This run uses the ASAP7 PDK with modified .lib files. The gates' delay, capacitance and power values were changed, so the results differ from those of the original ASAP7. The other PDK files (.lef, .gds, wire RC) are unchanged.

**src/rtl/rf_ctrl_pkg.sv**
```systemverilog
// Shared constants for the register-file write-side control logic.
package rf_ctrl_pkg;

    localparam int unsigned RF_AW   = 5;
    localparam int unsigned RF_DW   = 32;
    localparam int unsigned RF_NREQ = 2;
    localparam int unsigned REQ_ALU = 0;
    localparam int unsigned REQ_MEM = 1;

    localparam logic [RF_AW-1:0] R0 = 5'd0;

endpackage

```
**src/rtl/rf_wr_slot.sv**
```systemverilog
// One-entry holding register for a pending register-file write.
// Load takes priority over clear so a drained slot can refill on the same edge.
module rf_wr_slot #(
    parameter int unsigned AW = 5,
    parameter int unsigned DW = 32
) (
    input  logic          clk,
    input  logic          reset,
    input  logic          load,
    input  logic          clear,
    input  logic [AW-1:0] load_addr,
    input  logic [DW-1:0] load_data,
    output logic          full,
    output logic [AW-1:0] addr,
    output logic [DW-1:0] data
);

    logic          full_q;
    logic [AW-1:0] addr_q;
    logic [DW-1:0] data_q;

    always_ff @(posedge clk) begin
        if (reset) begin
            full_q <= 1'b0;
            addr_q <= '0;
            data_q <= '0;
        end else if (load) begin
            full_q <= 1'b1;
            addr_q <= load_addr;
            data_q <= load_data;
        end else if (clear) begin
            full_q <= 1'b0;
        end
    end

    assign full = full_q;
    assign addr = addr_q;
    assign data = data_q;

endmodule

```
**src/rtl/rf_wr_arbiter.sv**
```systemverilog
// Arbitrates the single regfile write port between the ALU and load writeback slots, oldest first.
// Define RF_BYPASS_EN to add read-side bypass ports that forward pending slot data.
module rf_wr_arbiter
    import rf_ctrl_pkg::*;
#(
    parameter int unsigned DW = RF_DW,
    parameter int unsigned AW = RF_AW
) (
    input  logic          Clk,
    input  logic          Reset,
    input  logic          Req0Vld,
    output logic          Req0Rdy,
    input  logic [AW-1:0] Req0Addr,
    input  logic [DW-1:0] Req0Data,
    input  logic          Req1Vld,
    output logic          Req1Rdy,
    input  logic [AW-1:0] Req1Addr,
    input  logic [DW-1:0] Req1Data,
    output logic          WrEn,
    output logic [AW-1:0] Awr,
    output logic [DW-1:0] Din,
    output logic          Busy
`ifdef RF_BYPASS_EN
    ,
    input  logic [AW-1:0] Ard1,
    input  logic [AW-1:0] Ard2,
    output logic          Byp1Hit,
    output logic          Byp2Hit,
    output logic [DW-1:0] Byp1Data,
    output logic [DW-1:0] Byp2Data
`endif
);

    logic [RF_NREQ-1:0] full, grant, rdy, accept;
    logic [AW-1:0]      slot_addr [RF_NREQ];
    logic [DW-1:0]      slot_data [RF_NREQ];
    logic               older1_q, older1_d;

    rf_wr_slot #(.AW(AW), .DW(DW)) u_slot_alu (
        .clk       (Clk),
        .reset     (Reset),
        .load      (accept[REQ_ALU]),
        .clear     (grant[REQ_ALU]),
        .load_addr (Req0Addr),
        .load_data (Req0Data),
        .full      (full[REQ_ALU]),
        .addr      (slot_addr[REQ_ALU]),
        .data      (slot_data[REQ_ALU])
    );

    rf_wr_slot #(.AW(AW), .DW(DW)) u_slot_mem (
        .clk       (Clk),
        .reset     (Reset),
        .load      (accept[REQ_MEM]),
        .clear     (grant[REQ_MEM]),
        .load_addr (Req1Addr),
        .load_data (Req1Data),
        .full      (full[REQ_MEM]),
        .addr      (slot_addr[REQ_MEM]),
        .data      (slot_data[REQ_MEM])
    );

    always_comb begin
        grant[0] = full[0] & (~full[1] | ~older1_q);
        grant[1] = full[1] & (~full[0] | older1_q);
        rdy      = ~full | grant;
        accept   = {Req1Vld, Req0Vld} & rdy;
        // Slot 1 becomes older only when slot 0 loads behind a slot 1 that stays pending;
        // simultaneous loads leave slot 0 the winner.
        older1_d = accept[0] & full[1] & ~grant[1];
    end

    always_ff @(posedge Clk) begin
        if (Reset) begin
            older1_q <= 1'b0;
        end else begin
            older1_q <= older1_d;
        end
    end

    always_comb begin
        Awr = '0;
        Din = '0;
        unique case (grant)
            2'b01: begin
                Awr = slot_addr[0];
                Din = slot_data[0];
            end
            2'b10: begin
                Awr = slot_addr[1];
                Din = slot_data[1];
            end
            default: ;
        endcase
    end

    // r0 writes are consumed silently; reset suppresses a write still being presented.
    assign WrEn    = (Awr != AW'(R0)) & ~Reset;
    assign Busy    = |full;
    assign Req0Rdy = rdy[0];
    assign Req1Rdy = rdy[1];

`ifdef RF_BYPASS_EN
    logic [1:0] match1, match2;

    function automatic logic [DW-1:0] byp_pick(input logic [1:0] m, input logic older1,
                                               input logic [DW-1:0] d0, input logic [DW-1:0] d1);
        if (m == 2'b11) begin
            return older1 ? d0 : d1;
        end else if (m[0]) begin
            return d0;
        end else if (m[1]) begin
            return d1;
        end
        return '0;
    endfunction

    always_comb begin
        match1[0] = full[0] & (slot_addr[0] == Ard1) & (Ard1 != AW'(R0));
        match1[1] = full[1] & (slot_addr[1] == Ard1) & (Ard1 != AW'(R0));
        match2[0] = full[0] & (slot_addr[0] == Ard2) & (Ard2 != AW'(R0));
        match2[1] = full[1] & (slot_addr[1] == Ard2) & (Ard2 != AW'(R0));
    end

    assign Byp1Hit  = |match1;
    assign Byp2Hit  = |match2;
    assign Byp1Data = byp_pick(match1, older1_q, slot_data[0], slot_data[1]);
    assign Byp2Data = byp_pick(match2, older1_q, slot_data[0], slot_data[1]);
`endif

endmodule

```
**config.mk**
```make
export PLATFORM = asap7
export DESIGN_NAME = rf_wr_arbiter
export DESIGN_NICKNAME = d
export VERILOG_FILES = /design/src/rtl/rf_ctrl_pkg.sv /design/src/rtl/rf_wr_slot.sv /design/src/rtl/rf_wr_arbiter.sv
export SDC_FILE = /design/constraint.sdc
export NUM_CORES = 1
export LEC_CHECK = 0
export BUFFER_PORTS_ARGS = -buffer_cell BUFx4_ASAP7_75t_R
export CORE_MARGIN = 1.2
export CORE_UTILIZATION = 40
export CORNER = TC
export DETAILED_ROUTE_END_ITERATION = 8
export PLACE_DENSITY = 0.64
export SLEW_MARGIN = 10
export SYNTH_ARGS = -nofsm -noshare
export SYNTH_HDL_FRONTEND = slang
export SYNTH_HIERARCHICAL = 1
export SYNTH_MINIMUM_KEEP_SIZE = 0
export SYNTH_SLANG_ARGS = --single-unit
export TC_NLDM_LIB_FILES = /design/modified/asap7sc7p5t_AO_RVT_TT_nldm_211120.lib /design/modified/asap7sc7p5t_INVBUF_RVT_TT_nldm_220122.lib /design/modified/asap7sc7p5t_OA_RVT_TT_nldm_211120.lib /design/modified/asap7sc7p5t_SIMPLE_RVT_TT_nldm_211120.lib /design/modified/asap7sc7p5t_SEQ_RVT_TT_nldm_220123.lib
```
**constraint.sdc**
```tcl
# times in ps, capacitances in fF
create_clock -name Clk -period 440 [get_ports Clk]
set_clock_uncertainty 20 [all_clocks]
set_input_delay 22 -clock Clk [delete_from_list [all_inputs] [get_ports Clk]]
set_output_delay 22 -clock Clk [all_outputs]
set_load 3 [all_outputs]
```
**asap7_excerpts/config.mk**
```make
# Excerpt of asap7/config.mk
# The design's config.mk overrides what is set with ?=.
export DONT_USE_CELLS          = *x1p*_ASAP7* *xp*_ASAP7*
export DONT_USE_CELLS          += SDF* ICG*
export IO_PLACER_H             ?= M4
export IO_PLACER_V             ?= M5
export PLACE_DENSITY ?= 0.60
export MIN_ROUTING_LAYER       ?= M2
export MIN_CLK_ROUTING_LAYER   ?= M4
export MAX_ROUTING_LAYER       ?= M7
```
**asap7_excerpts/tech.lef**
```lef
# Excerpt of asap7/lef/asap7_tech_1x_201209.lef
LAYER M2
  TYPE ROUTING ;
  DIRECTION HORIZONTAL ;
  WIDTH 0.018 ;
  PITCH 0.045 0.036 ;
END M2
LAYER M3
  TYPE ROUTING ;
  DIRECTION VERTICAL ;
  PITCH 0.036 ;
  WIDTH 0.018 ;
END M3
LAYER M4
  TYPE ROUTING ;
  DIRECTION HORIZONTAL ;
  PITCH 0.048 ;
  WIDTH 0.024 ;
END M4
LAYER M5
  TYPE ROUTING ;
  DIRECTION VERTICAL ;
  PITCH 0.048 ;
  WIDTH 0.024 ;
END M5
LAYER M6
  TYPE ROUTING ;
  DIRECTION HORIZONTAL ;
  PITCH 0.064 ;
  WIDTH 0.032 ;
END M6
LAYER M7
  TYPE ROUTING ;
  DIRECTION VERTICAL ;
  PITCH 0.064 ;
  WIDTH 0.032 ;
  TYPE ROUTING ;
  DIRECTION VERTICAL ;
END M7
# Excerpt of asap7/lef/asap7sc7p5t_28_R_1x_220121a.lef
SITE asap7sc7p5t
  CLASS CORE ;
  SIZE 0.054 BY 0.270 ;
END asap7sc7p5t
```
**asap7_excerpts/setRC.tcl**
```tcl
# Excerpt of asap7/setRC.tcl
# kohm/um and fF/um, for estimates until the routed wires are extracted.
set_layer_rc -layer M2 -resistance 4.62311E-02 -capacitance 1.84542E-01
set_layer_rc -layer M3 -resistance 3.63251E-02 -capacitance 1.53955E-01
set_layer_rc -layer M4 -resistance 2.03083E-02 -capacitance 1.89434E-01
set_layer_rc -layer M5 -resistance 1.93005E-02 -capacitance 1.71593E-01
set_layer_rc -layer M6 -resistance 1.18619E-02 -capacitance 1.76146E-01
set_layer_rc -layer M7 -resistance 1.25311E-02 -capacitance 1.47030E-01
set_wire_rc -signal -resistance 3.23151E-02 -capacitance 1.73323E-01
set_wire_rc -clock -resistance 5.13971E-02 -capacitance 1.44549E-01
```
**asap7_excerpts/modified/cells.lib**
```liberty
/* Modified .lib (not the original ASAP7 values) */
/* Excerpt of the modified library that the flow read. Cells: for some kinds of gate, the type with
   the most total area after synthesis (run 1). Some cells of the worst setup path after synthesis
   (run 1) are included. Delay tables are given for some arcs of that path, cut to the rows and
   columns near its slews and loads. Of an arc's conditions, only those that set its delay on the
   path are kept. The other tables are samples, cut to their first index points. Units and nominal
   conditions, the same in each file, are given once. Everything else is left out. */
/* /design/modified/asap7sc7p5t_AO_RVT_TT_nldm_211120.lib (modified) */
library (asap7sc7p5t_AO_RVT_TT_nldm_211120) {
  delay_model : table_lookup;
  capacitive_load_unit (1,ff);
  leakage_power_unit : "1pW";
  time_unit : "1ps";
  voltage_unit : "1V";
  nom_voltage : 0.7;
  lu_table_template (delay_template_7x7_x1) {
    variable_1 : input_net_transition;
    variable_2 : total_output_net_capacitance;
  }
  cell (AO22x1_ASAP7_75t_R) {
    area : 0.13122;
    leakage_power () {
      value : 203.995;
    }
    pin (Y) {
      direction : output;
      function : "(A1 * A2) + (B1 * B2)";
    }
    pin (A1) {
      direction : input;
      capacitance : 0.317293;
    }
    pin (A2) {
      direction : input;
      capacitance : 0.34729;
    }
    pin (B1) {
      direction : input;
      capacitance : 0.337392;
    }
    pin (B2) {
      direction : input;
      capacitance : 0.359926;
    }
  }
  cell (AO22x2_ASAP7_75t_R) {
    area : 0.1458;
    pin (Y) {
      direction : output;
      function : "(A1 * A2) + (B1 * B2)";
      timing () {
        related_pin : "B1";
        timing_sense : positive_unate;
        timing_type : combinational;
        when : "(!A1 * A2 * B2)";
        cell_fall (delay_template_7x7_x1) {
          index_1 ("5, 10");
          index_2 ("1.44, 2.88, 5.76");
          values ( \
            "39.8948, 45.295, 54.1536", \
            "42.2604, 47.6171, 56.4403" \
          );
        }
      }
    }
    pin (A1) {
      direction : input;
      capacitance : 0.433665;
    }
    pin (A2) {
      direction : input;
      capacitance : 0.474876;
    }
    pin (B1) {
      direction : input;
      capacitance : 0.464193;
    }
    pin (B2) {
      direction : input;
      capacitance : 0.497157;
    }
  }
}
/* /design/modified/asap7sc7p5t_INVBUF_RVT_TT_nldm_220122.lib (modified) */
library (asap7sc7p5t_INVBUF_RVT_TT_nldm_211120) {
  lu_table_template (delay_template_7x7_x1) {
    variable_1 : input_net_transition;
    variable_2 : total_output_net_capacitance;
  }
  cell (BUFx12f_ASAP7_75t_R) {
    area : 0.26244;
    leakage_power () {
      value : 1301.49;
    }
    pin (Y) {
      direction : output;
      function : "A";
    }
    pin (A) {
      direction : input;
      capacitance : 2.29602;
    }
  }
  cell (BUFx6f_ASAP7_75t_R) {
    area : 0.1458;
    pin (Y) {
      direction : output;
      function : "A";
      timing () {
        related_pin : "A";
        timing_sense : positive_unate;
        timing_type : combinational;
        cell_fall (delay_template_7x7_x1) {
          index_1 ("5, 10, 20, 40");
          index_2 ("2.88, 5.76, 11.52");
          values ( \
            "16.9657, 19.3716, 23.3946", \
            "18.9238, 21.3317, 25.3629", \
            "22.7486, 25.1224, 29.154", \
            "29.1829, 31.6745, 35.8461" \
          );
        }
      }
    }
    pin (A) {
      direction : input;
      capacitance : 1.17881;
    }
  }
  cell (INVx1_ASAP7_75t_R) {
    area : 0.04374;
    leakage_power () {
      value : 59.3442;
    }
    pin (Y) {
      direction : output;
      function : "!A";
    }
    pin (A) {
      direction : input;
      capacitance : 0.681921;
    }
  }
  cell (INVx2_ASAP7_75t_R) {
    area : 0.05832;
    pin (Y) {
      direction : output;
      function : "!A";
      timing () {
        related_pin : "A";
        timing_sense : negative_unate;
        timing_type : combinational;
        cell_fall (delay_template_7x7_x1) {
          index_1 ("20, 40, 80");
          index_2 ("1.44, 2.88");
          values ( \
            "15.3521, 20.7638", \
            "20.1597, 27.6395", \
            "26.303, 36.6498" \
          );
        }
      }
    }
    pin (A) {
      direction : input;
      capacitance : 1.31209;
    }
  }
}
/* /design/modified/asap7sc7p5t_OA_RVT_TT_nldm_211120.lib (modified) */
library (asap7sc7p5t_OA_RVT_TT_nldm_211120) {
  lu_table_template (delay_template_7x7_x1) {
    variable_1 : input_net_transition;
    variable_2 : total_output_net_capacitance;
  }
  power_lut_template (power_template_7x7_x1) {
    variable_1 : input_transition_time;
    variable_2 : total_output_net_capacitance;
  }
  cell (OA21x2_ASAP7_75t_R) {
    area : 0.10206;
    leakage_power () {
      value : 327.192;
    }
    pin (Y) {
      direction : output;
      function : "(A1 * B) + (A2 * B)";
      timing () {
        related_pin : "A2";
        timing_sense : positive_unate;
        timing_type : combinational;
        cell_fall (delay_template_7x7_x1) {
          index_1 ("10, 20, 40");
          index_2 ("1.44, 2.88, 5.76");
          values ( \
            "23.3549, 26.5769, 31.902", \
            "26.285, 29.5057, 34.8444", \
            "31.8823, 35.1216, 40.4829" \
          );
        }
      }
      internal_power () {
        related_pin : "B";
        when : "(!A1 * A2)";
        rise_power (power_template_7x7_x1) {
          index_1 ("5, 10, 20");
          index_2 ("1.44, 2.88");
          values ( \
            "0.135589, 0.142142", \
            "0.132699, 0.139053", \
            "0.129432, 0.132374" \
          );
        }
      }
    }
    pin (A1) {
      direction : input;
      capacitance : 0.493669;
    }
    pin (A2) {
      direction : input;
      capacitance : 0.520553;
    }
    pin (B) {
      direction : input;
      capacitance : 0.509662;
    }
  }
}
/* /design/modified/asap7sc7p5t_SIMPLE_RVT_TT_nldm_211120.lib (modified) */
library (asap7sc7p5t_SIMPLE_RVT_TT_nldm_211120) {
  lu_table_template (delay_template_7x7_x1) {
    variable_1 : input_net_transition;
    variable_2 : total_output_net_capacitance;
  }
  power_lut_template (power_template_7x7_x1) {
    variable_1 : input_transition_time;
    variable_2 : total_output_net_capacitance;
  }
  cell (AND2x2_ASAP7_75t_R) {
    area : 0.08748;
    leakage_power () {
      value : 155.777;
    }
    pin (Y) {
      direction : output;
      function : "(A * B)";
      timing () {
        related_pin : "A";
        timing_sense : positive_unate;
        timing_type : combinational;
        cell_rise (delay_template_7x7_x1) {
          index_1 ("5, 10");
          index_2 ("1.44, 2.88, 5.76");
          values ( \
            "26.8816, 31.8385, 40.4508", \
            "28.5572, 33.4992, 42.1446" \
          );
        }
      }
    }
    pin (A) {
      direction : input;
      capacitance : 0.410827;
    }
    pin (B) {
      direction : input;
      capacitance : 0.447374;
    }
  }
  cell (NOR2x1_ASAP7_75t_R) {
    area : 0.08748;
    leakage_power () {
      value : 148.534;
    }
    pin (Y) {
      direction : output;
      function : "(!A * !B)";
      timing () {
        related_pin : "A";
        timing_sense : negative_unate;
        timing_type : combinational;
        cell_rise (delay_template_7x7_x1) {
          index_1 ("5, 10, 20");
          index_2 ("0.72, 1.44");
          values ( \
            "14.434, 18.7974", \
            "16.7724, 21.1703", \
            "20.4852, 25.3788" \
          );
        }
      }
      internal_power () {
        related_pin : "B";
        rise_power (power_template_7x7_x1) {
          index_1 ("5, 10");
          index_2 ("0.72, 1.44, 2.88");
          values ( \
            "0.319313, 0.325571, 0.330068", \
            "0.30919, 0.318819, 0.32149" \
          );
        }
      }
    }
    pin (A) {
      direction : input;
      capacitance : 1.20163;
    }
    pin (B) {
      direction : input;
      capacitance : 1.22062;
    }
  }
  cell (OR3x1_ASAP7_75t_R) {
    area : 0.08748;
    leakage_power () {
      value : 208.44;
    }
    pin (Y) {
      direction : output;
      function : "(A) + (B) + (C)";
    }
    pin (A) {
      direction : input;
      capacitance : 0.68615;
    }
    pin (B) {
      direction : input;
      capacitance : 0.641552;
    }
    pin (C) {
      direction : input;
      capacitance : 0.641884;
    }
  }
  cell (OR4x1_ASAP7_75t_R) {
    area : 0.10206;
    pin (Y) {
      direction : output;
      function : "(A) + (B) + (C) + (D)";
      timing () {
        related_pin : "C";
        timing_sense : positive_unate;
        timing_type : combinational;
        cell_fall (delay_template_7x7_x1) {
          index_1 ("5, 10, 20");
          index_2 ("0.72, 1.44, 2.88");
          values ( \
            "35.2536, 39.2363, 45.72", \
            "36.2817, 40.2709, 46.7456", \
            "38.2628, 42.267, 48.7241" \
          );
        }
      }
    }
    pin (A) {
      direction : input;
      capacitance : 0.691563;
    }
    pin (B) {
      direction : input;
      capacitance : 0.640152;
    }
    pin (C) {
      direction : input;
      capacitance : 0.635421;
    }
    pin (D) {
      direction : input;
      capacitance : 0.657989;
    }
  }
}
/* /design/modified/asap7sc7p5t_SEQ_RVT_TT_nldm_220123.lib (modified) */
library (asap7sc7p5t_SEQ_RVT_TT_nldm_220123) {
  lu_table_template (delay_template_7x7) {
    variable_1 : input_net_transition;
    variable_2 : total_output_net_capacitance;
  }
  power_lut_template (passive_power_template_7x1) {
    variable_1 : input_transition_time;
  }
  cell (DFFHQNx1_ASAP7_75t_R) {
    area : 0.2916;
    leakage_power () {
      value : 321.632;
    }
    pin (QN) {
      direction : output;
      function : "IQN";
      timing () {
        related_pin : "CLK";
        timing_sense : non_unate;
        timing_type : rising_edge;
        cell_fall (delay_template_7x7) {
          index_1 ("5, 10, 20");
          index_2 ("1.44, 2.88");
          values ( \
            "64.8052, 75.4495", \
            "67.0291, 77.6744", \
            "71.2184, 81.8615" \
          );
        }
      }
    }
    pin (CLK) {
      direction : input;
      capacitance : 0.52221;
      internal_power () {
        when : "(!D * !QN)";
        fall_power (passive_power_template_7x1) {
          index_1 ("5, 10");
          values ( \
            "0.734511, 0.730118" \
          );
        }
      }
    }
    pin (D) {
      direction : input;
      capacitance : 0.614704;
    }
    ff (IQN,IQNN) {
      clocked_on : "CLK";
      next_state : "!D";
    }
  }
}
```
# results with the modified .lib
== Word-level counts from Yosys, hierarchy flattened ==
Cells that the tools add are included.

* $lt $le $gt $ge: 0
* Multipliers: 0
* Eq/ne operators: 2
* Bitwise logic cells: 15
* Multiplexer cells: 6
* Add/sub/neg operators: 0
* Div/mod/pow operators: 0
* Reduce and logical (&&, ||, !) cells: 4
* Shift-type cells: 0

{| class="wikitable"
|+ Operator list
! kind !! count
|-
| 32-bit one-hot mux with 2 select lines || 1
|-
| 5-bit one-hot mux with 2 select lines || 1
|-
| 1-bit bitwise AND || 5
|-
| 1-bit inverter || 5
|-
| 5-bit nonzero test || 1
|-
| 1-bit two-way mux || 4
|-
| 2-bit nonzero test || 2
|-
| 2-bit bitwise AND || 1
|-
| 2-bit by 1-bit == test with 1-bit output (second input constant) || 1
|-
| 2-bit == test (second input constant) || 1
|-
| 2-bit inverter || 1
|-
| 1-bit OR || 2
|-
| 2-bit OR || 1
|-
| 2-bit OR reduction || 1
|}

* Memories: 0
* Bits in read-only memories: 0
* Register bits after elaboration: 77
* Bits in writable memories: 0
* Latch bits: 0

== Depth between registers and ports, before layout ==
Gate-level depths: netlist (run 1).

* Depth after elaboration: 7
* Gate-level depth with buffers: 8
* Mapped depth without buffers: 6

== Hierarchy ==
The synthesis (run 1) kept the hierarchy.

{| class="wikitable"
|+ Modules (own cells, without submodules)
! module !! area an instance (um^2) !! cells each !! instances !! sequential area each (um^2)
|-
| rf_wr_slot || 25.267 || 202 || 2 || 11.081
|-
| rf_wr_arbiter || 7.465 || 65 || 1 || 0.292
|}

== Worst setup path after synthesis (run 1) ==
Ideal clock, no wire load.

* Kind: reg2out
* From: register u_slot_mem.full_q (netlist: u_slot_mem/full)
* To: output port WrEn
* Stages on the path, launching flop included: 9
* Setup slack: 89.8 ps
* Arrival time: 308.2 ps
* Buffers on the path: 2
* Cells stage by stage: DFFHQNx1 > INVx1 > INVx2 > OA21x2 > BUFx6f > AO22x2 > BUFx3 > OR4x1 > OA21x2

* Cells in the longest elaborated chain, start to end: 7
* Elaborated cells on any way between the ends: 9
* Those cells by class: eq/ne: 2; mux: 1; bitwise: 5; reduce/logical: 1

{| class="wikitable"
|+ RTL lines
! item !! RTL line !! text
|-
| from (decl) || rf_wr_slot.sv:18 || <nowiki>logic full_q;</nowiki>
|-
| from (signal assigned) || rf_wr_slot.sv:24 || <nowiki>full_q <= 1'b0;</nowiki>
|-
| from (signal assigned) || rf_wr_slot.sv:28 || <nowiki>full_q <= 1'b1;</nowiki>
|-
| from (signal assigned) || rf_wr_slot.sv:32 || <nowiki>full_q <= 1'b0;</nowiki>
|-
| 1-bit inverter || rf_wr_arbiter.sv:64 || <nowiki>grant[0] = full[0] & (~full[1] | ~older1_q);</nowiki>
|-
| 1-bit OR || rf_wr_arbiter.sv:64 ||
|-
| 1-bit bitwise AND || rf_wr_arbiter.sv:64 ||
|-
| 2-bit == test / 2-bit by 1-bit == test with 1-bit output (equally long branches) || rf_wr_arbiter.sv:84 || <nowiki>unique case (grant)</nowiki>
|-
| 5-bit one-hot mux with 2 select lines * || rf_wr_arbiter.sv:84 ||
|-
| net Awr[1] || rf_wr_arbiter.sv:20 || <nowiki>output logic [AW-1:0] Awr,</nowiki>
|-
| 5-bit nonzero test * || rf_wr_arbiter.sv:98 || <nowiki>assign WrEn = (Awr != AW'(R0)) & ~Reset;</nowiki>
|-
| 1-bit bitwise AND * || rf_wr_arbiter.sv:98 ||
|-
| to (decl) || rf_wr_arbiter.sv:19 || <nowiki>output logic WrEn,</nowiki>
|}

The timed path passes the listed nets; every way through them passes the cells marked *.

== Worst setup path in the final report (run 1) ==
* From: register u_slot_alu.full_q (netlist: u_slot_alu/full)
* To: output port WrEn

* Cells in the longest elaborated chain, start to end: 7
* Elaborated cells on any way between the ends: 9
* Those cells by class: eq/ne: 2; mux: 1; bitwise: 5; reduce/logical: 1

{| class="wikitable"
|+ RTL lines
! item !! RTL line !! text
|-
| from (decl) || rf_wr_slot.sv:18 ||
|-
| from (signal assigned) || rf_wr_slot.sv:24 ||
|-
| from (signal assigned) || rf_wr_slot.sv:28 ||
|-
| from (signal assigned) || rf_wr_slot.sv:32 ||
|-
| 1-bit inverter || rf_wr_arbiter.sv:65 || <nowiki>grant[1] = full[1] & (~full[0] | older1_q);</nowiki>
|-
| 1-bit OR || rf_wr_arbiter.sv:65 ||
|-
| 1-bit bitwise AND || rf_wr_arbiter.sv:65 ||
|-
| 2-bit == test / 2-bit by 1-bit == test with 1-bit output (equally long branches) || rf_wr_arbiter.sv:84 ||
|-
| 5-bit one-hot mux with 2 select lines * || rf_wr_arbiter.sv:84 ||
|-
| 5-bit nonzero test * || rf_wr_arbiter.sv:98 ||
|-
| 1-bit bitwise AND * || rf_wr_arbiter.sv:98 ||
|}

Every way passes the cells marked *; elsewhere a longest branch is shown, timed or not.

== Cells and area after synthesis (run 1), for the excerpt's cell types ==
{| class="wikitable"
|+ Cells by type
! cell type !! count !! area (um^2)
|-
| DFFHQNx1 || 77 || 22.453
|-
| OA21x2 || 79 || 8.063
|-
| NOR2x1 || 76 || 6.648
|-
| AND2x2 || 72 || 6.299
|-
| AO22x1 || 36 || 4.724
|-
| INVx1 || 80 || 3.499
|-
| BUFx12f || 10 || 2.624
|-
| BUFx6f || 4 || 0.583
|-
| OR3x1 || 2 || 0.175
|-
| AO22x2 || 1 || 0.146
|-
| INVx2 || 2 || 0.117
|-
| OR4x1 || 1 || 0.102
|-
| types not in the excerpt (5) || 29 || 2.566
|-
| total || 469 || 57.999
|}

== Worst setup path after synthesis (run 1), arc by arc ==
Ideal clock, no wire load.

* Kind: reg2out
* Clock arrival at the launching flip-flop: 0.0 ps

{| class="wikitable"
|+ Arcs
! cell type !! timing arc !! transitions !! slew at the input (ps) !! load (fF) !! cell delay (ps)
|-
| DFFHQNx1 || CLK->QN || rise->fall || 0.0 || 1.88 || 65.9
|-
| INVx1 || A->Y || fall->rise || 35.9 || 2.82 || 42.4
|-
| INVx2 || A->Y || rise->fall || 52.0 || 1.80 || 24.1
|-
| OA21x2 || A2->Y || fall->fall || 27.0 || 1.51 || 28.4
|-
| BUFx6f || A->Y || fall->fall || 11.3 || 4.02 || 20.4
|-
| AO22x2 || B1->Y || fall->fall || 9.9 || 0.62 || 39.2
|-
| BUFx3 || A->Y || fall->fall || 13.7 || 3.64 || 24.5
|-
| OR4x1 || C->Y || fall->fall || 13.9 || 0.52 || 35.9
|-
| OA21x2 || A2->Y || fall->fall || 12.4 || 3.00 || 27.5
|}

* Arrival time: 308.2 ps
* Data required time: 398.0 ps
* Setup slack: 89.8 ps

# results with the modified .lib
==> results of run 1 <==
==> per-layer routing <==
layer | vias to the layer above | GRT usage, % | part of all wire (%)
M1 | 1973 | - | -
M2 | 2318 | 14.3 | 39
M3 | 186 | 15.4 | 48
M4 | 77 | 2.91 | 6.8
M5 | 0 | 3.67 | 5.9
M6 | 0 | 0 | 0
M7 | - | 0 | 0
==> flip-flops by register name, summed over array words and instances (netlist names) <==
signal / cells
u_slot_alu/data: 32
u_slot_mem/data: 32
u_slot_alu/addr: 5
u_slot_mem/addr: 5
older1_q: 1
u_slot_alu/full: 1
u_slot_mem/full: 1
==> logic make-up after synthesis <==
| group | after synthesis | share of synthesized area (%) |
|---|---|---|
| buffers and inverters | 119 | 14.8 |
| AND/OR/NAND/NOR | 157 | 24.2 |
| flip-flops | 77 | 38.7 |
| AO/OA/AOI/OAI | 116 | 22.3 |
==> power by group <==
| part | total [mW] | internal (mW) | leakage (nW) | switching, mW |
|---|---|---|---|---|
| logic | 0.108 | 0.0616 | 92.4 | 0.0458 |
| registers | 0.290 | 0.280 | 24.3 | 0.00964 |
| clock network | 0.116 | 0.0437 | 2.64 | 0.0726 |
| total | 0.514 | 0.386 | 119 | 0.128 |
==> how the worst max path moves through the flow <==
stage | from | end | slack (ps) | cells past startpoint
6_report | u_slot_alu/full$_SDFFE_PP0P_ | WrEn | 18 | 7
5_1_grt | u_slot_mem/full$_SDFFE_PP0P_ | WrEn | 0.01 | 7
4_1_cts | u_slot_alu/full$_SDFFE_PP0P_ | WrEn | 2 | 7
3_5_place_dp | u_slot_mem/full$_SDFFE_PP0P_ | WrEn | 58 | 7
3_3_place_gp | u_slot_mem/full$_SDFFE_PP0P_ | WrEn | 66 | 7
2_1_floorplan | u_slot_mem/full$_SDFFE_PP0P_ | WrEn | 90 | 8
==> stage by stage <==
| stage | instances | cell area, um2 | hold WS, ps | setup WS, ps |
|---|---|---|---|---|
| after CTS | 796 | 79.9 | -19.0 | 2.41 |
| after detailed placement | 644 | 68.4 | 48.9 | 58.4 |
| after global placement | 644 | 68.4 | 48.6 | 66.3 |
| after floorplan | 469 | 58.0 | 18.4 | 89.8 |
| after global routing | 821 | 81.9 | 5.07 | 0.0105 |
| final | 821 | 81.9 | 11.1 | 17.5 |
==> worst min-delay path, cell delays in order <==
cell	delay [ps]
BUFx4	23
INVx1	17
AND5x1	37
BUFx2	20
==> layout make-up <==
| cell class | count | area share [%] |
|---|---|---|
| multi-input cells | 275 | 33.2 |
| clock inverters | 1 | 0.0713 |
| inverters | 82 | 4.51 |
| repair buffers | 283 | 29.9 |
| well taps | 88 | 3.14 |
| flip-flops and latches | 77 | 27.4 |
| clock buffers | 15 | 1.76 |
==> repair_timing <==
item / in CTS / in global routing
endpoints found under the hold margin: 75 / 9
hold buffers: 133 / 18
gates cloned: 0 / 2
setup buffers: 3 / 5
pin swaps: 0 / 1
gates resized for setup: 3 / 3
setup endpoints to repair: 13 / 5
==> layout by cell type, fill, tap and decap left out <==
master and n:
AND2x4 4, INVx1 75, OR2x2 1, BUFx2 155
DFFHQNx1 77, BUFx6f 3, AO22x2 4, BUFx3 11
BUFx4f 2, AND5x1 1, AND2x2 72, OR3x1 2
OR4x1 1, NOR2x1 76, INVx2 8, OA21x2 81
AO22x1 33, BUFx4 127
==> flow_summary.yaml, run 1 <==
die:
  ios: 119
  die_h_um: 14.4
  die_width_um: 14.4
  core_region_area_um2: 142
  fp.dieArea_um2: 209
  initial_core_util_pct: 40.7
  rows: 44
final_layout:
  fillers: 776
  multi_input_area_um2: 27.2
  drive_gt1_share_pct: 63.8
  area_growth_pct: 41.1
  ff_latch_area_um2: 22.5
  final_core_util_pct: 57.5
  layout.nets: 806
  diodes: 0
synth:
  syn_avg_cell_area_um2: 0.124
  yosysWarnings: 34
  synth_common_cells: "80 x INVx1, 79 x OA21x2, 77 x DFFHQNx1"
  synth_ff_type: "DFFHQNx1"
  synthArstFlopShare_pct: 0
  netlist_instances: 469
  yosysMostFrequentCell: "INVx1"
  yosys.area.top_type: "DFFHQNx1"
  synthDistinctLibCells: 17
  syn-cell-area_um2: 58.0
  yosys_register_bits: 77
  synth.top_cell.area_share_pct: 38.7
  synthesis.nets: 547
  synth.area.top_cells: "DFFHQNx1 39%, OA21x2 14%, NOR2x1 11%, AND2x2 11%, AO22x1 8.1%"
  seq_area_frac_synth_pct: 38.7
drt:
  firstDrtPassIters: 3
  wl_per_cell_um: 1.56
  vias_per_cell: 5.55
  routed_wirelength_um: 1280
  wl_m2_um: 498
  num_vias: 4554
  final_antenna_net_count: 0
  wl_m4_um: 87
  drc: 0
  drt_iter0_drc: 71
  wl_m3_um: 620
critical_path:
  cp-end-kind: "primary output"
  regToRegStartpoint: "u_slot_alu/full$_SDFFE_PP0P_"
  cp-start-kind: "flop"
  timing.critical_path.buf_inv: 3
  crit_chain: "INVx2, INVx2, OA21x2, AO22x2, OR4x1, OA21x2, BUFx4"
  rr_endpoint: "u_slot_alu/data[14]$_SDFFE_PP0P_"
  crit_required_ps: 398
  max_stage_delay_ps: 78
  reg2reg_depth: 8
  cp_top_family: "compound AO/OA/AOI/OAI gates"
  cp_max_fo: 11
  r2r_slack_ps: 55
  worstSetupPathType: "flop to primary output"
  worstPathArrival_ps: 380
  crit_slowest_cell: "DFFHQNx1"
sta:
  max_freq_ghz: 2.37
  hold_violations: 0
  min_period_over_period_pct: 96.0
  rsz0062_at_grt: "false"
  setup_viol: 0
  min_period_ps: 422
  slew_headroom_pct: 31.0
  finalMaxSlewViolations: 0
  worst_pin_slew_ps: 221
  setup_tns_ps: 0
pwr:
  power_mw: 0.514
  leakage_nw: 119
  irDropWorstVdd_v: 0.00155
  pwr_density_cell_mw_per_mm2: 6280
global_routing:
  grtUsageTotal_pct: 7.44
  grt_max_degree: 45
  grt_pass1_vias: 4557
  grt_pass1_wl_um: 2010
  grt_overflow: 0
cts:
  tritoncts: "built"
  cts_buffer_depth: 2
  cts_sinks: 77
  clkLatencyLatePin_ps: 67
  clk_pin_slew_ps: 25
  numCtsBuffers: 9
  cts_max_level: 3
  cts-root-buf: "BUFx4"
placement:
  place_congestion: 0.544
  hpwl_um: 824
  port_buffers: 118
worst_hold_path:
  min_to: "older1_q$_SDFF_PP0_"
  holdCritStartpoint: "Reset"
  min_delay_path_depth: 4
  hp-class: "input port to flop"
run:
  maxCapViolations: 0
outcome:
  status: "complete, no violations"
Note: power is estimated with default switching activity, not from simulation.
==> run 2: changes to the inputs <==
--- a/config.mk
+++ b/config.mk
@@ -5,6 +5,7 @@
 export SDC_FILE = /design/constraint.sdc
 export NUM_CORES = 1
 export LEC_CHECK = 0
+export ABC_AREA = 1
 export BUFFER_PORTS_ARGS = -buffer_cell BUFx4_ASAP7_75t_R
 export CORE_MARGIN = 1.2
 export CORE_UTILIZATION = 40
==> constraint.sdc (replaced) <==
# times in ps, capacitances in fF
create_clock -name Clk -period 515 [get_ports Clk]
set_clock_uncertainty 20 [all_clocks]
set_input_delay 25.75 -clock Clk [delete_from_list [all_inputs] [get_ports Clk]]
set_output_delay 25.75 -clock Clk [all_outputs]
set_load 3 [all_outputs]
# results with the modified .lib
==> run 2 against run 1 <==
  * Sequential power is 15% lower
  * Synthesized area up 1.3%
  * Count of clock-buffer cells in the layout unchanged
  * Setup slack better by 14 ps
  * Register-to-register slack improved by 62 ps
  * Sequential share of layout area decreased by 0.47 points
  * Critical path type unchanged
  * Critical endpoint is now Din[20]
  * Largest cell class unchanged
  * Largest power group unchanged
==> flow_summary.yaml, run 2 <==
final_layout:
  area_growth_pct: 41.8
  final_cell_mix: "162 x BUFx2, 127 x BUFx4, 90 x INVx1, 78 x OR2x2, 77 x DFFHQNx1"
  final_common_cell: "BUFx2"
  layout.nets: 814
  diodes: 0
  drive_gt1_share_pct: 55.3
  fillers: 768
critical_path:
  cp-start-kind: "flop"
  cp-end-kind: "primary output"
  worstSetupPathType: "flop to primary output"
  cp_max_fo: 33
  crit_required_ps: 469
  worstPathArrival_ps: 438
synth:
  seq_area_frac_synth_pct: 38.2
  synth.area.top_cells: "DFFHQNx1 38%, AOI21x1 15%, OR2x2 12%, NAND2x1 11%, AO22x2 7.2%"
  syn-cell-area_um2: 58.7
  synthDistinctLibCells: 21
  netlist_instances: 475
  synth_common_cells: "90 x INVx1, 78 x OR2x2, 77 x DFFHQNx1"
  yosys.area.top_type: "DFFHQNx1"
  yosys_register_bits: 77
  synthesis.nets: 553
  synth_ff_type: "DFFHQNx1"
  synth.top_cell.area_share_pct: 38.2
  synthArstFlopShare_pct: 0
  yosysMostFrequentCell: "INVx1"
  yosysWarnings: 34
  syn_avg_cell_area_um2: 0.124
drt:
  wl_m4_um: 79
  wl_m2_um: 466
  num_vias: 4587
  vias_per_cell: 5.53
  drt_iter0_drc: 52
  wl_per_cell_um: 1.46
  firstDrtPassIters: 3
  routed_wirelength_um: 1210
  drc: 0
  wl_m3_um: 581
  final_antenna_net_count: 0
sta:
  setup_tns_ps: 0
  min_period_over_period_pct: 93.8
  finalMaxSlewViolations: 0
  worst_pin_slew_ps: 168
  hold_violations: 0
  min_period_ps: 483
  max_freq_ghz: 2.07
  holdWs_ps: 1.31
  rsz0062_at_grt: "false"
  fin_ws_ps: 31.7
  slew_headroom_pct: 47.5
  setup_viol: 0
pwr:
  power.switching_mw: 0.116
  intPower_mw: 0.329
  combinationalPowerShare_pct: 22.5
  netSwitchingFraction_pct: 26.1
  clkPwrFrac_pct: 22.3
  pwr_density_cell_mw_per_mm2: 5340
  seqPwrFrac_pct: 55.2
  leakage_nw: 127
  irDropWorstVdd_v: 0.00128
global_routing:
  grt_pass1_vias: 4669
  grt_overflow: 0
  grtUsageTotal_pct: 7.30
  grt_max_degree: 76
  grt_pass1_wl_um: 2010
cts:
  cts-root-buf: "BUFx4"
  cts_max_level: 3
  numCtsBuffers: 9
  tritoncts: "built"
  cts_sinks: 77
  cts_buffer_depth: 2
  clk_pin_slew_ps: 27
  clkLatencyLatePin_ps: 68
  cts.repair.resized: 0
run:
  maxCapViolations: 0
outcome:
  status: "complete, no violations"
placement:
  place_congestion: 0.526
  post-place-ws_ps: 112
  port_buffers: 118
  hpwl_um: 818
die:
  die_width_um: 14.5
  fp.dieArea_um2: 211
  ios: 119
  core_region_area_um2: 143
  die_h_um: 14.5
  rows: 44
  initial_core_util_pct: 41.1
worst_hold_path:
  hp-class: "input port to flop"
## run 2: layout make-up
class / count / area (um2) / area share [%]
well taps: 88 / 2.57 / 3.08
clock inverters: 1 / 0.0583 / 0.0700
inverters: 94 / 4.23 / 5.08
multi-input cells: 274 / 28.5 / 34.2
flip-flops and latches: 77 / 22.5 / 27.0
clock buffers: 15 / 1.44 / 1.73
repair buffers: 280 / 24.0 / 28.9
## run 2: power groups by stage
| stage | clock network [mW] | logic [mW] | registers [mW] |
|---|---|---|---|
| 5_1_grt | 0.107 | 0.106 | 0.246 |
| 3_5_place_dp | 0 | 0.0842 | 0.255 |
| 3_3_place_gp | 0 | 0.0836 | 0.255 |
| 4_1_cts | 0.101 | 0.0984 | 0.246 |
| 6_report | 0.0992 | 0.100 | 0.246 |
| 2_1_floorplan | 0 | 0.0614 | 0.254 |
## run 2: logic make-up after synthesis
kind of cell           Yosys count  share of synthesized area, %
AO/OA/AOI/OAI                  116                          25.0
buffers and inverters          124                          13.3
flip-flops                      77                          38.2
AND/OR/NAND/NOR                158                          23.6
## run 2: worst paths after layout
kind | slack (ps) | depth (start not counted) | startpoint | endpoint
hold reg to reg | 65 | 2 | u_slot_alu/data[21]$_SDFFE_PP0P_ | u_slot_alu/data[21]$_SDFFE_PP0P_
setup reg to reg | 117 | 7 | u_slot_mem/full$_SDFFE_PP0P_ | u_slot_mem/data[15]$_SDFFE_PP0P_
hold / removal | 1 | 2 | Reset | u_slot_alu/data[2]$_SDFFE_PP0P_
setup / recovery | 32 | 6 | u_slot_mem/full$_SDFFE_PP0P_ | Din[20]
## run 2: worst max-delay path, stage by stage, from the launching register on
cell      delay [ps]
DFFHQNx1          73
INVx1             47
INVx3             31
OAI21x1           39
INVx3             70
AO22x2            69
BUFx4             33
## run 2: through the flow
step	utilization (%)	area (um2)	total power, mW	std cells
after global placement	49.1	70.3	0.338	655
final	58.2	83.3	0.445	829
after global routing	58.2	83.3	0.459	829
after CTS	57.0	81.6	0.445	806
after detailed placement	49.1	70.3	0.339	655
after floorplan	-	58.7	0.316	475
## run 2: metal layers
metal  up-vias  GRT usage [%]  part of all wire (%)
M7           -              0                     0
M6           0              0                     0
M5           0           4.04                   6.8
M4          78           2.74                   6.5
M3         163           14.7                    48
M2        2362           14.2                    39
M1        1984              -                     -
## run 2: timing repair
item / CTS / global route
endpoints found under the hold margin: 75 / 15
setup buffers: 0 / 0
hold buffers: 135 / 23
==> run 3: changes to the inputs <==
--- a/config.mk
+++ b/config.mk
@@ -6,10 +6,12 @@
 export NUM_CORES = 1
 export LEC_CHECK = 0
 export ABC_AREA = 1
+export ABC_CLOCK_PERIOD_IN_PS = 515
 export BUFFER_PORTS_ARGS = -buffer_cell BUFx4_ASAP7_75t_R
 export CORE_MARGIN = 1.2
 export CORE_UTILIZATION = 40
 export CORNER = TC
+export CTS_BUF_LIST = BUFx16f_ASAP7_75t_R
 export DETAILED_ROUTE_END_ITERATION = 8
 export PLACE_DENSITY = 0.64
 export SLEW_MARGIN = 10
# results with the modified .lib
==> run 3 against run 2 <==
  * Largest cell class unchanged
  * Sequential power is essentially flat
  * Routed wire length down 3.8%
  * First-iteration DRC count up 13%
  * Worst hold slack better by 5.4 ps
  * Critical path depth did not move
  * Highest routed layer unchanged
  * Critical endpoint is now Din[13]
  * Count of clock-buffer cells in the layout fell by 6
  * Via count down 8.7%
==> flow_summary.yaml, run 3 (synthesis gave the netlist of run 2 again) <==
critical_path:
  crit_slowest_cell: "INVx3"
  worstPathArrival_ps: 413
  cp_max_fo: 33
  timing.critical_path.buf_inv: 4
  crit_chain: "INVx1, INVx3, OAI21x1, INVx3, AO22x2, BUFx4"
  cp-start-kind: "flop"
  crit_required_ps: 469
  cpMostUsedCell: "INVx3"
  cp-end-kind: "primary output"
  worstSetupPathType: "flop to primary output"
  cp_top_family: "buffers and inverters"
  max_stage_delay_ps: 69
run:
  maxCapViolations: 0
final_layout:
  diodes: 0
  area_growth_pct: 34.4
  final_common_cell: "BUFx4"
  drive_gt1_share_pct: 49.1
  final_cell_mix: "118 x BUFx4, 94 x INVx1, 78 x OR2x2, 77 x DFFHQNx1, 76 x AOI21x1"
  design_area_um2: 79.0
  layout.nets: 731
sta:
  finalMaxSlewViolations: 0
  setup_tns_ps: 0
  setup_viol: 0
  min_period_ps: 459
  rsz0062_at_grt: "false"
  worst_pin_slew_ps: 167
  min_period_over_period_pct: 89.0
  slew_headroom_pct: 47.9
  fin_ws_ps: 56.4
  hold_violations: 0
  max_freq_ghz: 2.18
drt:
  final_antenna_net_count: 0
  num_vias: 4188
  drt_iter0_drc: 59
  vias_per_cell: 5.61
  routed_wirelength_um: 1160
  drc: 0
  wl_per_cell_um: 1.56
  firstDrtPassIters: 3
cts:
  clk_pin_slew_ps: 12
  cts_buffer_depth: 2
  cts_sinks: 77
  cts_max_level: 3
  cts-root-buf: "BUFx16f"
  tritoncts: "built"
  clkLatencyLatePin_ps: 50
  numCtsBuffers: 9
placement:
  hpwl_um: 818
  place_congestion: 0.526
  dpl_cell_area_um2: 70.3
  port_buffers: 118
  post-place-ws_ps: 112
worst_hold_path:
  hp-class: "input port to flop"
outcome:
  status: "complete, no violations"
die:
  core_region_area_um2: 143
  fp.dieArea_um2: 211
  rows: 44
  ios: 119
  die_h_um: 14.5
  die_width_um: 14.5
  initial_core_util_pct: 41.1
pwr:
  irDropWorstVdd_v: 0.00175
  pwr_density_cell_mw_per_mm2: 6530
  leakage_nw: 123
global_routing:
  grt_pass1_wl_um: 1930
  grt_overflow: 0
  grtUsageTotal_pct: 7.08
  grt_pass1_vias: 4353
  grt_max_degree: 76
run 3: cell types whose count changed in the layout (fill, tap and decap cells not counted):
| cell | previous run | this run |
|---|---|---|
| INVx1 | 90 | 94 |
| BUFx4 | 127 | 118 |
| INVx2 | 2 | 4 |
| BUFx4f | 2 | 0 |
| BUFx16f | 0 | 9 |
| BUFx2 | 162 | 75 |
run 3: layout make-up:
cell class | instances | area, um2
fill | 748 | 64.1
multi-input combinational | 274 | 28.5
sequential | 77 | 22.5
timing repair buffer | 197 | 18.0
inverter | 94 | 4.23
clock buffer | 9 | 2.89
tap | 88 | 2.57
clock inverter | 7 | 0.350
run 3: layer usage:
metal | track usage, % | vias up | wire length [um]
M2 | 14.3 | 2138 | 460
M1 | - | 1818 | -
M4 | 2.65 | 76 | 73
M7 | 0 | - | 0
M6 | 0 | 0 | 0
M5 | 3.96 | 0 | 79
M3 | 13.8 | 156 | 550
run 3: per-stage QoR:
step           hold WS [ps]  utilization, %  power (mW)  cells
5_1_grt                5.32            55.2       0.530    746
3_3_place_gp           42.7            49.1       0.338    655
3_5_place_dp           43.7            49.1       0.339    655
2_1_floorplan          12.6               -       0.316    475
6_report               6.67            55.2       0.516    746
4_1_cts                4.69            55.2       0.519    746
run 3: final timing paths:
| check | slack [ps] | endpoint | cells after the start | start |
|---|---|---|---|---|
| min reg2reg | 65 | u_slot_mem/data[10]$_SDFFE_PP0P_ | 2 | u_slot_mem/data[10]$_SDFFE_PP0P_ |
| min | 7 | older1_q$_SDFF_PP0_ | 3 | Req0Vld |
| max reg2reg | 113 | u_slot_mem/addr[1]$_SDFFE_PP0P_ | 7 | u_slot_mem/full$_SDFFE_PP0P_ |
| max | 56 | Din[13] | 6 | u_slot_mem/full$_SDFFE_PP0P_ |
run 3: power by group:
group	internal, mW	switching (mW)	total [mW]
registers	0.244	0.00583	0.249
logic	0.0453	0.0458	0.0912
clock network	0.0984	0.0765	0.175
total	0.387	0.128	0.516
run 3: worst min-delay path: cells and delay by family:
| family | cells | cell delay, ps |
|---|---|---|
| buffers and inverters | 2 | 42 |
| AND/OR/NAND/NOR | 1 | 24 |
run 3: what timing repair did:
| item | in CTS | in global routing |
|---|---|---|
| hold endpoints to repair | 75 | 0 |
| hold buffers | 75 | 0 |
| resized for setup | 0 | 0 |
| setup buffers | 0 | 0 |
